<file path="config.mk">
export PLATFORM = asap7
export DESIGN_NAME = menu_sequencer
export DESIGN_NICKNAME = d
export VERILOG_FILES = /design/src/rtl/menu_sequencer.sv
export SDC_FILE = /design/constraint.sdc
export NUM_CORES = 1
export LEC_CHECK = 0
export BUFFER_PORTS_ARGS = -buffer_cell BUFx4_ASAP7_75t_R
export CAP_MARGIN = 20
export CORE_MARGIN = 2
export CORE_UTILIZATION = 55
export CORNER = BC
export CTS_BUF_LIST = BUFx8_ASAP7_75t_R
export DETAILED_ROUTE_END_ITERATION = 10
export HOLD_SLACK_MARGIN = 15.0
export PLACE_DENSITY = 0.76
export SLEW_MARGIN = 0
export SYNTH_ARGS = -nofsm -noshare
export SYNTH_HDL_FRONTEND = slang
export SYNTH_HIERARCHICAL = 1
export SYNTH_MINIMUM_KEEP_SIZE = 0
export SYNTH_SLANG_ARGS = --single-unit
</file>
<file path="constraint.sdc">
# times in ps, capacitances in fF
create_clock -name clk -period 745 [get_ports clk]
set_input_delay 37.25 -clock clk [delete_from_list [all_inputs] [get_ports clk]]
set_output_delay 37.25 -clock clk [all_outputs]
set_load 1 [all_outputs]
</file>
<file path="src/rtl/menu_sequencer.sv">
// Multi-stage menu sequencer. Four raw pushbuttons are debounced into single-cycle
// events, which walk N_STAGES menus of N_OPTS options and end in an ack handshake.

module menu_btn_debounce (
   input  logic clk,
   input  logic reset,
   input  logic tick_i,
   input  logic btn_i,
   output logic evt_o
);
   logic [1:0] sync_q;
   logic [1:0] hist_q;
   logic       evt_q;

   // A press is recognised when the tick samples go 0,1,1; the pulse lasts one clk.
   always_ff @(posedge clk) begin
      if (reset) begin
         sync_q <= '0;
         hist_q <= '0;
         evt_q  <= 1'b0;
      end else begin
         sync_q <= {sync_q[0], btn_i};
         evt_q  <= 1'b0;
         if (tick_i) begin
            hist_q <= {hist_q[0], sync_q[1]};
            evt_q  <= (hist_q == 2'b01) && sync_q[1];
         end
      end
   end

   assign evt_o = evt_q;
endmodule

module menu_sequencer #(
   parameter int N_STAGES = 3,
   parameter int N_OPTS   = 4,
   parameter int TICK_DIV = 1 << 20,
   localparam int SW = (N_STAGES > 2) ? $clog2(N_STAGES) : 1,
   localparam int CW = (N_OPTS > 2) ? $clog2(N_OPTS) : 1
) (
   input  logic                         clk,
   input  logic                         reset,
   input  logic                         btn_next,
   input  logic                         btn_prev,
   input  logic                         btn_sel,
   input  logic                         btn_cancel,
   input  logic                         ack,
   output logic [N_STAGES*N_OPTS-1:0]   opt_onehot,
   output logic [SW-1:0]                stage,
   output logic [CW-1:0]                cursor,
   output logic [N_STAGES*CW-1:0]       choices,
   output logic                         done
);
   localparam int NW = N_STAGES * N_OPTS;
   localparam int TW = (TICK_DIV > 2) ? $clog2(TICK_DIV) : 1;
   localparam logic [SW-1:0] LAST_STAGE = SW'(N_STAGES - 1);
   localparam logic [CW-1:0] LAST_OPT   = CW'(N_OPTS - 1);
   localparam logic [TW-1:0] TICK_LAST  = TW'(TICK_DIV - 1);

   localparam int EV_NEXT   = 0;
   localparam int EV_PREV   = 1;
   localparam int EV_SEL    = 2;
   localparam int EV_CANCEL = 3;

   typedef enum logic {ST_BROWSE = 1'b0, ST_DONE = 1'b1} state_t;

   state_t                          state_q, state_d;
   logic [SW-1:0]                   stage_q, stage_d;
   logic [CW-1:0]                   cursor_q, cursor_d;
   logic [N_STAGES-1:0][CW-1:0]     choices_q, choices_d;
   logic [NW-1:0]                   onehot_q, onehot_d;
   logic                            done_q, done_d;
   logic [TW-1:0]                   tick_cnt_q, tick_cnt_d;
   logic                            tick;
   logic [3:0]                      btn_raw;
   logic [3:0]                      evt;

   assign tick       = (tick_cnt_q == TICK_LAST);
   assign tick_cnt_d = tick ? '0 : tick_cnt_q + TW'(1);

   assign btn_raw = {btn_cancel, btn_sel, btn_prev, btn_next};

   for (genvar g = 0; g < 4; g++) begin : g_btn
      menu_btn_debounce u_db (
         .clk    (clk),
         .reset  (reset),
         .tick_i (tick),
         .btn_i  (btn_raw[g]),
         .evt_o  (evt[g])
      );
   end

   // Only the highest-priority event of a cycle acts: cancel > sel > prev > next.
   always_comb begin
      state_d   = state_q;
      stage_d   = stage_q;
      cursor_d  = cursor_q;
      choices_d = choices_q;
      unique case (state_q)
         ST_BROWSE: begin
            if (evt[EV_CANCEL]) begin
               if (stage_q != '0) begin
                  choices_d[stage_q] = '0;
                  stage_d            = stage_q - SW'(1);
                  cursor_d           = choices_q[stage_q - SW'(1)];
               end else begin
                  cursor_d  = '0;
                  choices_d = '0;
               end
            end else if (evt[EV_SEL]) begin
               choices_d[stage_q] = cursor_q;
               if (stage_q != LAST_STAGE) begin
                  stage_d  = stage_q + SW'(1);
                  cursor_d = '0;
               end else begin
                  state_d = ST_DONE;
               end
            end else if (evt[EV_PREV]) begin
               cursor_d = (cursor_q == '0) ? LAST_OPT : cursor_q - CW'(1);
            end else if (evt[EV_NEXT]) begin
               cursor_d = (cursor_q == LAST_OPT) ? '0 : cursor_q + CW'(1);
            end
         end
         ST_DONE: begin
            if (ack) begin
               state_d   = ST_BROWSE;
               stage_d   = '0;
               cursor_d  = '0;
               choices_d = '0;
            end else if (evt[EV_CANCEL]) begin
               state_d  = ST_BROWSE;
               stage_d  = LAST_STAGE;
               cursor_d = choices_q[LAST_STAGE];
            end
         end
         default: state_d = ST_BROWSE;
      endcase
   end

   always_comb begin
      onehot_d = '0;
      done_d   = (state_d == ST_DONE);
      for (int s = 0; s < N_STAGES; s++) begin
         for (int o = 0; o < N_OPTS; o++) begin
            onehot_d[s*N_OPTS + o] = (state_d == ST_BROWSE) &&
                                     (stage_d == SW'(s)) && (cursor_d == CW'(o));
         end
      end
   end

   always_ff @(posedge clk) begin
      if (reset) begin
         state_q    <= ST_BROWSE;
         stage_q    <= '0;
         cursor_q   <= '0;
         choices_q  <= '0;
         onehot_q   <= NW'(1);
         done_q     <= 1'b0;
         tick_cnt_q <= '0;
      end else begin
         state_q    <= state_d;
         stage_q    <= stage_d;
         cursor_q   <= cursor_d;
         choices_q  <= choices_d;
         onehot_q   <= onehot_d;
         done_q     <= done_d;
         tick_cnt_q <= tick_cnt_d;
      end
   end

   assign opt_onehot = onehot_q;
   assign stage      = stage_q;
   assign cursor     = cursor_q;
   assign choices    = choices_q;
   assign done       = done_q;
endmodule
</file>
==> metrics.txt, run 1 <==
Num CTS Buffers 9; final cycle utilization of the critical path 42.19%; syn_area_per_cell 0.1326 sq um; post-route insts no fill 419; Yosys warnings 36; Leak 32.87 nW; Hold Crit Start reset; synthesized flop and latch total 63; Max Root-Sink Buffers 2; die width 12.75 microns; Total GRT Usage 4.933%; NumNets Final 359; pwr dens 5194 nW/um^2; critical path's slowest cell NOR2x1; highest routed layer M5; crit end category register; DR WL M3 303 microns; hold path depth 2; Util after Layout 66.76%; initial core utilization 57.92%; RR Endpoint g_btn[2].u_db/evt_o; Fin. Hold Viols 0; CP Buf/Inv Count 0; Worst EP arrival 345 ps; crit start category register; Hold Path Class in2reg; buffers added on ports 29; H-tree depth 3; DP Worst Slack 431.6 ps; Period minus WS final 314.4 ps; setup slack after layout 430.6 ps; Slew Viols, Final 0; Worst VDD drop 1.724 mV; routed length per instance 1.556 microns; row count 31; Vias/cell 6.289; DRT Wirelength 652 microns; RSZ-0062 raised after global routing false; area delta synth->final 15.25%; Hold EP stage[0]; first-pass GRT wire length 1.070 mm; drc violations 0; post-synth cell types 36; CP cell instances OR4x2 -> OR4x2 -> OR4x2 -> OR3x2 -> NOR2x1 -> AND5x2; post-route ant nets 0; Reg clk slew, reported paths 14 ps; total congestion overflow 0; CP Max Fanout 20; placed cells 399; Core Area 72.77 sq um; outcome finished, final reports clean; initial DRC count 88; cell area after synthesis 42.15 sq um; Hold Buf Count CTS 4; Die ar. 162.7 sq um; Die H 12.75 microns; Detail Placement HPWL 474.3 microns; Syn Inst Count 318; slowest stage delay, CP 54 ps; CTS tree done; drt first pass iters 3; commonest non-fill, non-tap cell in the layout DFFHQNx1; clock sinks 63; most used cell, CP OR4x2; Fmax achieved 3.181 GHz; slew margin rel. 62.69%; clk root buf BUFx8; R2R Setup Slk 431 ps; critical path class reg2reg; r2r worst-path depth 6; Worst Path Required 776 ps; M2 Wirelength 277 microns; PnR Total Power 0.0002523 W; worst r2r src tick_cnt_q[0]; max-cap viol count 0; net count after synthesis 325; commonest non-fill, non-tap cells in the layout DFFHQNx1 (63), INVx1 (45), BUFx4 (29); M4 WL 58 microns; share of cells above drive strength 1 37.82%; Slew @ Worst Pin 119.4 ps; total number of vias 2635; io pins 30; crit-path leading delay family simple AND/OR/NAND/NOR gates; Antenna diodes 0; number of global-route vias before repair 2383; Worst Clk Skew 3.230 ps; largest net degree at the start of global routing 21; sequential-to-total area share from yosys stat 43.58%; Placer Congestion 0.5631; setup TNS 0 ps; number of setup buffers added after CTS 0; Post-CTS Resized 0; Final setup viols 0; Worst-Skew Late Latency 41 ps
==> per-stage QoR <==
stage	instance area (sq um)	hold WS (ps)
floorplan	42.15	32.41
global placement	46.12	33.22
detailed placement	46.12	33.38
CTS	48.58	19.18
global route	48.58	18.33
finish	48.58	18.02
==> sequential cells by signal, indices dropped and copies added (netlist names) <==
name               flops
done                   1
choices                6
stage                  2
tick_cnt_q            20
cursor                 2
g_btn.u_db/hist_q      8
opt_onehot            12
g_btn.u_db/evt_o       4
g_btn.u_db/sync_q      8
==> metal layers <==
| metal | track usage [%] | up-vias |
|---|---|---|
| M3 | 9.506 | 125 |
| M2 | 10.98 | 1364 |
| M7 | 0 | - |
| M4 | 2.198 | 19 |
| M5 | 1.385 | 0 |
| M1 | - | 1127 |
| M6 | 0 | 0 |
==> worst max-delay path by stage <==
stage,start,endpoint,slack (ps),cells after the start
after floorplan,tick_cnt_q[0],g_btn[0].u_db/evt_o,446,6
after global placement,tick_cnt_q[0],g_btn[1].u_db/evt_o,436,6
after detailed placement,tick_cnt_q[0],g_btn[1].u_db/evt_o,432,6
after CTS,tick_cnt_q[0],g_btn[0].u_db/evt_o,433,6
after global routing,tick_cnt_q[0],g_btn[2].u_db/evt_o,424,6
final,tick_cnt_q[0],g_btn[2].u_db/evt_o,431,6
==> power by group <==
part | switching (W) | internal, W | leakage, nW
combinational | 0.00000353 | 0.00000342 | 20.8
clock | 0.0000549 | 0.0000603 | 1.81
sequential | 0.00000120 | 0.000129 | 10.3
==> cell type report <==
cell class / count / area [sq um]
clock buffers: 9 / 1.575
clock inverters: 7 / 0.5978
fillers: 360 / 24.19
inverters: 48 / 2.158
multi-input cells: 197 / 20.82
flip-flops and latches: 63 / 18.37
well taps: 62 / 1.808
repair buffers: 33 / 3.251
==> kinds of logic (layout without fill, tap and decap cells) <==
group / after synthesis / in the layout / share of synthesized area (%)
flip-flops: 63 / 63 / 43.58
AND/OR/NAND/NOR: 138 / 138 / 32.72
buffers and inverters: 58 / 97 / 7.022
XOR/XNOR: 6 / 6 / 2.283
AO/OA/AOI/OAI: 53 / 53 / 14.39
==> synthesized netlist by cell type (all sizes together) <==
library cell   n  area (sq um)
DFFHQN        63         18.37
INV           48         2.158
NAND2         27         2.362
AND2          26         2.508
AND3          22         2.012
NOR2          18         1.575
OR3           16         1.502
OA211         13         1.516
AO21          12         1.050
BUF           10        0.8019
OA21           9        0.9185
OR2            9        0.8456
OR4            7        0.7582
OAI21          6        0.6998
AND4           5        0.5103
XOR2           5        0.8019
AND5           4         1.166
AOI21          3        0.3499
AO32           2        0.2333
OA22           2        0.2916
OA31           2        0.4374
OAI22          2        0.2916
OR5            2        0.2333
AO22           1        0.1312
AOI22          1        0.1458
NAND3          1        0.1604
NOR3           1        0.1604
XNOR2          1        0.1604
==> worst reg2reg max path: cells and delay by family, from the launching register on <==
family / cells / stage delay, ps
DFF: 1 / 51
and+or+nand+nor: 6 / 254
Note: power is estimated with default switching activity, not from simulation.
==> run 2: changes to the inputs <==
clock period = 320 ps   (was 745 ps; I/O delays follow)
==> run 2 against run 1 <==
Die area unchanged. Critical path depth rose by 1. Worst hold slack worse by 1.9 ps. Non-clock buffer count is 15 higher.
==> metrics.txt, run 2 (same netlist as run 1, synthesis figures left out) <==
slew margin rel. 66.93% (+4.2 points); # fillers 362 (+0.56%); r2r worst-path depth 7 (+1); total congestion overflow 0 (unchanged); Final setup viols 0 (unchanged); design area 50.01 sq um (+2.9%); die width 12.75 microns (unchanged); crit end category register; M2 Wirelength 273 microns (-1.4%); clk root buf BUFx8; post-route ant nets 0 (unchanged); number of setup buffers added after CTS 0 (unchanged); Total GRT Usage 5.245% (+0.31 points); io pins 30 (unchanged); Worst VDD drop 3.634 mV (+110%); Core Area 72.77 sq um (unchanged); setup TNS 0 ps (unchanged); Fmax achieved 3.498 GHz (+10%); clock sinks 63 (unchanged); Die H 12.75 microns (unchanged); routed length per instance 1.576 microns (+1.3%); area delta synth->final 18.64%; critical path class reg2reg; hold path depth 3 (+1); CTS tree done; max-cap viol count 0 (unchanged); M4 WL 65 microns (+12%); DP Area 46.55 sq um (+0.95%); Antenna diodes 0 (unchanged); area of the multi-input gates 20.82 sq um (unchanged); max FFs per register 20 (unchanged); buffers added on ports 29 (unchanged); Worst-Skew Late Latency 40 ps (about the same); Vias/cell 6.318 (+0.46%); initial DRC count 101 (+15%); pwr dens 12350 nW/um^2 (+140%); commonest non-fill, non-tap cell in the layout DFFHQNx1; Worst EP arrival 318 ps (-28 ps); drt first pass iters 4 (+1); Worst Clk Skew 2.384 ps (-0.8456 ps); Fin. Hold Viols 0 (unchanged); initial core utilization 57.92% (unchanged); RSZ-0062 raised after global routing false; Detail Placement HPWL 482.4 microns (+1.7%); Reg with most FFs tick_cnt_q; DRT Wirelength 684 microns (+4.9%); NumNets Final 374 (+4.2%); Slew Viols, Final 0 (unchanged); Leak 34.21 nW (+4.0%); Register Area 18.37 sq um (unchanged); final cycle utilization of the critical path 89.34% (+47 points); H-tree depth 3 (unchanged); Max Root-Sink Buffers 2 (unchanged); DR WL M3 335 microns (+11%); Period minus WS final 285.9 ps (-28.46 ps); Hold Buf Count CTS 14 (+10); Post-CTS Resized 0 (unchanged); commonest non-fill, non-tap cells in the layout DFFHQNx1 (63), INVx1 (44), BUFx4 (29); row count 31 (unchanged); drc violations 0 (unchanged); largest net degree at the start of global routing 21 (unchanged); total number of vias 2742 (+4.1%); outcome finished, final reports clean; first-pass GRT wire length 1.145 mm (+7.0%); Hold Path Class in2reg; crit start category register; CP Max Fanout 20 (unchanged); Num CTS Buffers 9 (unchanged); Die ar. 162.7 sq um (unchanged); Reg clk slew, reported paths 12 ps (-2 ps); Placer Congestion 0.5562 (-1.2%); number of global-route vias before repair 2582 (+8.4%); Slew @ Worst Pin 105.8 ps (-13.60 ps); Worst Path Required 352 ps (-424 ps); share of cells above drive strength 1 40.59% (+2.8 points)
## run 2: cell types whose count changed in the layout (fill, tap and decap cells not counted)
cell / delta
BUFx2: +10
BUFx3: +5
BUFx8: +3
INVx1: -1
INVx3: -1
INVx4: +1
INVx6: -2
## run 2: routing by layer
metal	track usage (%)	vias up	share of wire, %
M3	10.17	139	49
M5	1.633	0	1.3
M2	11.97	1428	40
M7	0	-	0
M4	1.763	18	9.5
M6	0	0	0
M1	-	1157	-
## run 2: worst paths after layout
| path | slack (ps) | start | endpoint |
|---|---|---|---|
| min | 16 | ack | done |
| min reg2reg | 34 | g_btn[3].u_db/sync_q[0] | g_btn[3].u_db/sync_q[1] |
| max reg2reg | 34 | tick_cnt_q[0] | g_btn[1].u_db/evt_o |
| max | 34 | tick_cnt_q[0] | g_btn[1].u_db/evt_o |
## run 2: final cells by class
cell class	count	share of cell area [%]
Clock buffer	12	4.198
Clock inverter	4	0.6706
Inverter	48	4.315
Multi-Input combinational cell	197	41.63
Sequential cell	63	36.73
Tap cell	62	3.615
Timing Repair Buffer	48	8.834
## run 2: per-stage QoR
stage | utilization, % | setup slack, ps | hold WS (ps) | total power (W) | cells
6_report | 68.72 | 34.11 | 16.08 | 0.0006175 | 434
3_5_place_dp | 63.98 | 31.83 | 33.42 | 0.0003271 | 404
3_3_place_gp | 63.98 | 34.65 | 33.23 | 0.0003270 | 404
4_1_cts | 68.72 | 35.60 | 15.19 | 0.0006199 | 434
5_1_grt | 68.72 | 26.19 | 15.50 | 0.0006297 | 434
2_1_floorplan | - | 21.40 | 11.21 | 0.0003231 | 318
## run 2: power breakdown
| group | internal, W | switching (W) |
|---|---|---|
| Combinational | 0.00000997 | 0.00000893 |
| Sequential | 0.000300 | 0.00000264 |
| Clock | 0.000176 | 0.000120 |
## run 2: critical path, cell delays in order, from the launching register on
cell and delay, ps:
DFFHQNx1 50, OR4x2 44, OR4x2 41, OR4x2 39, OR3x2 31, NOR2x1 9
BUFx3 29, AND5x2 31
==> run 3: changes to the inputs <==
PLACE_DENSITY = 0.77   (was 0.76)
SYNTH_HIERARCHICAL = not set   (was 1)
SYNTH_MINIMUM_KEEP_SIZE = not set   (was 0)
==> run 3 against run 2 <==
Power is 7.1% lower. Worst setup slack improved by 26 ps. Global-route usage down 0.070 points. First-iteration DRC count decreased by 13%. Routed wire length down 3.8%. Synthesized cell count down 3.1%. Flip-flop and latch count unchanged. Sequential share of layout area up 2.2 points. Utilization is 2.2 points lower. Via count fell by 4.0%.
==> metrics.txt, run 3 <==
max-cap viol count 0 (unchanged); Placer Congestion 0.5552 (-0.18%); post-route ant nets 0 (unchanged); row count 31 (unchanged); DR WL M3 309 microns (-7.8%); number of setup buffers added after CTS 0 (unchanged); CP Max Fanout 12 (-40%); CTS tree done; # fillers 346 (-4.4%); Total GRT Usage 5.174% (-0.070 points); Num CTS Buffers 9 (unchanged); r2r worst-path depth 6 (-1); Max Root-Sink Buffers 2 (unchanged); number of global-route vias before repair 2395 (-7.2%); syn_area_per_cell 0.1315 sq um (-0.82%); asr flop ratio synth 0% (unchanged); commonest cells in the netlist DFFHQNx1 (63), INVx1 (42), AND3x1 (38), NAND2x1 (26), AND2x2 (16); setup TNS 0 ps (unchanged); Die H 12.58 microns (-1.4%); Leak 31.64 nW (-7.5%); first-pass GRT wire length 1.099 mm (-4.0%); initial core utilization 57.06% (-0.87 points); Reg with most FFs tick_cnt_q; largest net degree at the start of global routing 37 (+76%); sequential-to-total area share from yosys stat 45.37% (+1.8 points); buffers added on ports 29 (unchanged); top cell type's share of synthesized area 45.37% (+1.8 points); crit end category register; drc violations 0 (unchanged); area of the multi-input gates 19.06 sq um (-8.5%); Worst Clk Skew 1.920 ps (-0.4642 ps); top cells by area, synth DFFHQNx1 (45%), AND3x1 (8.2%), NAND2x1 (5.6%); Antenna diodes 0 (unchanged); Fin. Hold Viols 0 (unchanged); slowest stage delay, CP 50 ps (about the same); die width 12.58 microns (-1.4%); Fmax achieved 3.855 GHz (+10%); Yosys warnings 1 (-97%); CP Depth 6 (-1); cell area after synthesis 40.49 sq um (-3.9%); DRT Wirelength 658 microns (-3.8%); net count after synthesis 315 (-3.1%); outcome finished, final reports clean; NumNets Final 356 (-4.8%); initial DRC count 88 (-13%); synthesized flop and latch total 63 (unchanged); Worst-Skew Late Latency 39 ps (about the same); leading register cell type out of synthesis DFFHQNx1; drt first pass iters 3 (-1); CP endpoint tick_cnt_q[7]; total congestion overflow 0 (unchanged); Worst Setup SP tick_cnt_q[0]; Syn Inst Count 308 (-3.1%); Slew @ Worst Pin 94.86 ps (-10.94 ps); Detail Placement HPWL 463.7 microns (-3.9%); count leader, synth DFFHQNx1; share of cells above drive strength 1 33.43% (-7.2 points); post-synth cell types 35 (-2.8%); Period minus WS final 259.4 ps (-26.48 ps); RSZ-0062 raised after global routing false; area delta synth->final 16.56%; commonest non-fill, non-tap cell in the layout DFFHQNx1; clk root buf BUFx8; M4 WL 51 microns (-22%); critical path's slowest cell OR5x1; io pins 30 (unchanged); CP Buf/Inv Count 0 (-1); CP cell instances OR5x1 -> OR3x2 -> OR4x2 -> OR2x6 -> AND2x4 -> OA211x2; RR Endpoint tick_cnt_q[7]; Core Area 70.96 sq um (-2.5%); worst hold slack 17.44 ps (+1.359 ps); commonest non-fill, non-tap cells in the layout DFFHQNx1 (63), INVx1 (43), AND3x1 (38); Util after Layout 66.51% (-2.2 points); final cycle utilization of the critical path 81.07% (-8.3 points); Register Area 18.37 sq um (unchanged); R2R Setup Slk 61 ps (+26 ps); crit-path leading delay family simple AND/OR/NAND/NOR gates; pwr dens 12160 nW/um^2 (-1.5%); crit start category register; Slew Viols, Final 0 (unchanged); total number of vias 2633 (-4.0%); M2 Wirelength 279 microns (+2.2%); clock sinks 63 (unchanged); cell taking the most area after synthesis DFFHQNx1; H-tree depth 3 (unchanged); slew margin rel. 70.35% (+3.4 points); Die ar. 158.2 sq um (-2.7%); critical path class reg2reg; hold path depth 4 (+1); Worst Path Required 357 ps (+5 ps); routed length per instance 1.586 microns (+0.60%); Post-CTS Resized 0 (unchanged); max FFs per register 20 (unchanged); Worst VDD drop 4.264 mV (+17%); Vias/cell 6.345 (+0.42%); Reg clk slew, reported paths 11 ps (about the same); Hold Path Class in2reg; Worst EP arrival 296 ps (-22 ps); worst r2r src tick_cnt_q[0]; Final setup viols 0 (unchanged)
run 3: cell count changes in the layout (fill, tap and decap cells not counted), sizes merged, moves of 4 or more:
cell and delta:
AND2 -9, NOR2 -4, INV -4, AND3 +16, BUF -7, AND4 -4
run 3: where the power goes:
group	switching [W]	leakage (nW)	total [W]	internal [W]
clock network	0.000108	1.70	0.000254	0.000146
logic	0.00000802	19.6	0.0000170	0.00000895
registers	0.00000231	10.3	0.000303	0.000301
total	0.000118	31.6	0.000574	0.000456
run 3: cells by family (layout without fill, tap and decap cells):
family / count (synthesis) / after routing / share of synthesized area (%)
buffers and inverters: 56 / 101 / 7.562
AO/OA/AOI/OAI: 53 / 53 / 14.73
XOR/XNOR: 5 / 5 / 1.981
AND/OR/NAND/NOR: 131 / 131 / 30.36
flip-flops: 63 / 63 / 45.37
run 3: how the worst min path moves through the flow:
stage | end | start | slack [ps]
3_3_place_gp | g_btn[2].u_db.sync_q[1] | g_btn[2].u_db.sync_q[0] | 33
4_1_cts | choices[1] | ack | 17
3_5_place_dp | g_btn[1].u_db.sync_q[1] | g_btn[1].u_db.sync_q[0] | 33
2_1_floorplan | g_btn[0].u_db.sync_q[0] | btn_next | 18
5_1_grt | g_btn[3].u_db.sync_q[0] | btn_cancel | 16
6_report | choices[1] | ack | 17
run 3: metrics by stage:
| stage | area (sq um) | setup slack, ps | power, W | cells |
|---|---|---|---|---|
| floorplan | 40.49 | 74.99 | 0.0003220 | 308 |
| global placement | 44.26 | 60.07 | 0.0003254 | 388 |
| detailed placement | 44.26 | 57.59 | 0.0003256 | 388 |
| CTS | 47.20 | 61.89 | 0.0005766 | 415 |
| global route | 47.20 | 56.46 | 0.0005865 | 415 |
| finish | 47.20 | 60.59 | 0.0005739 | 415 |
run 3: routing by layer:
layer	vias to the layer above	track usage, %	share of wire [%]
M7	-	0	0
M2	1383	12.05	42
M5	0	1.985	2.7
M6	0	0	0
M1	1117	-	-
M4	23	1.766	7.8
M3	110	9.506	47
run 3: layout make-up:
class | count | share of cell area (%)
clock buffers | 10 | 3.707
clock inverters | 5 | 0.6487
inverters | 43 | 4.016
multi-input cells | 189 | 40.38
flip-flops and latches | 63 | 38.92
well taps | 62 | 3.831
repair buffers | 43 | 8.496
run 3: repair_timing:
action / CTS / global route
hold endpoints to repair: 15 / 0
hold buffers: 12 / 0
endpoints found under the setup margin: 0 / 0
run 3: worst min-delay path, cell delays in order:
cell    delay (ps)
BUFx4           17
AO21x1          13
OA21x2          15
NOR2x1           6
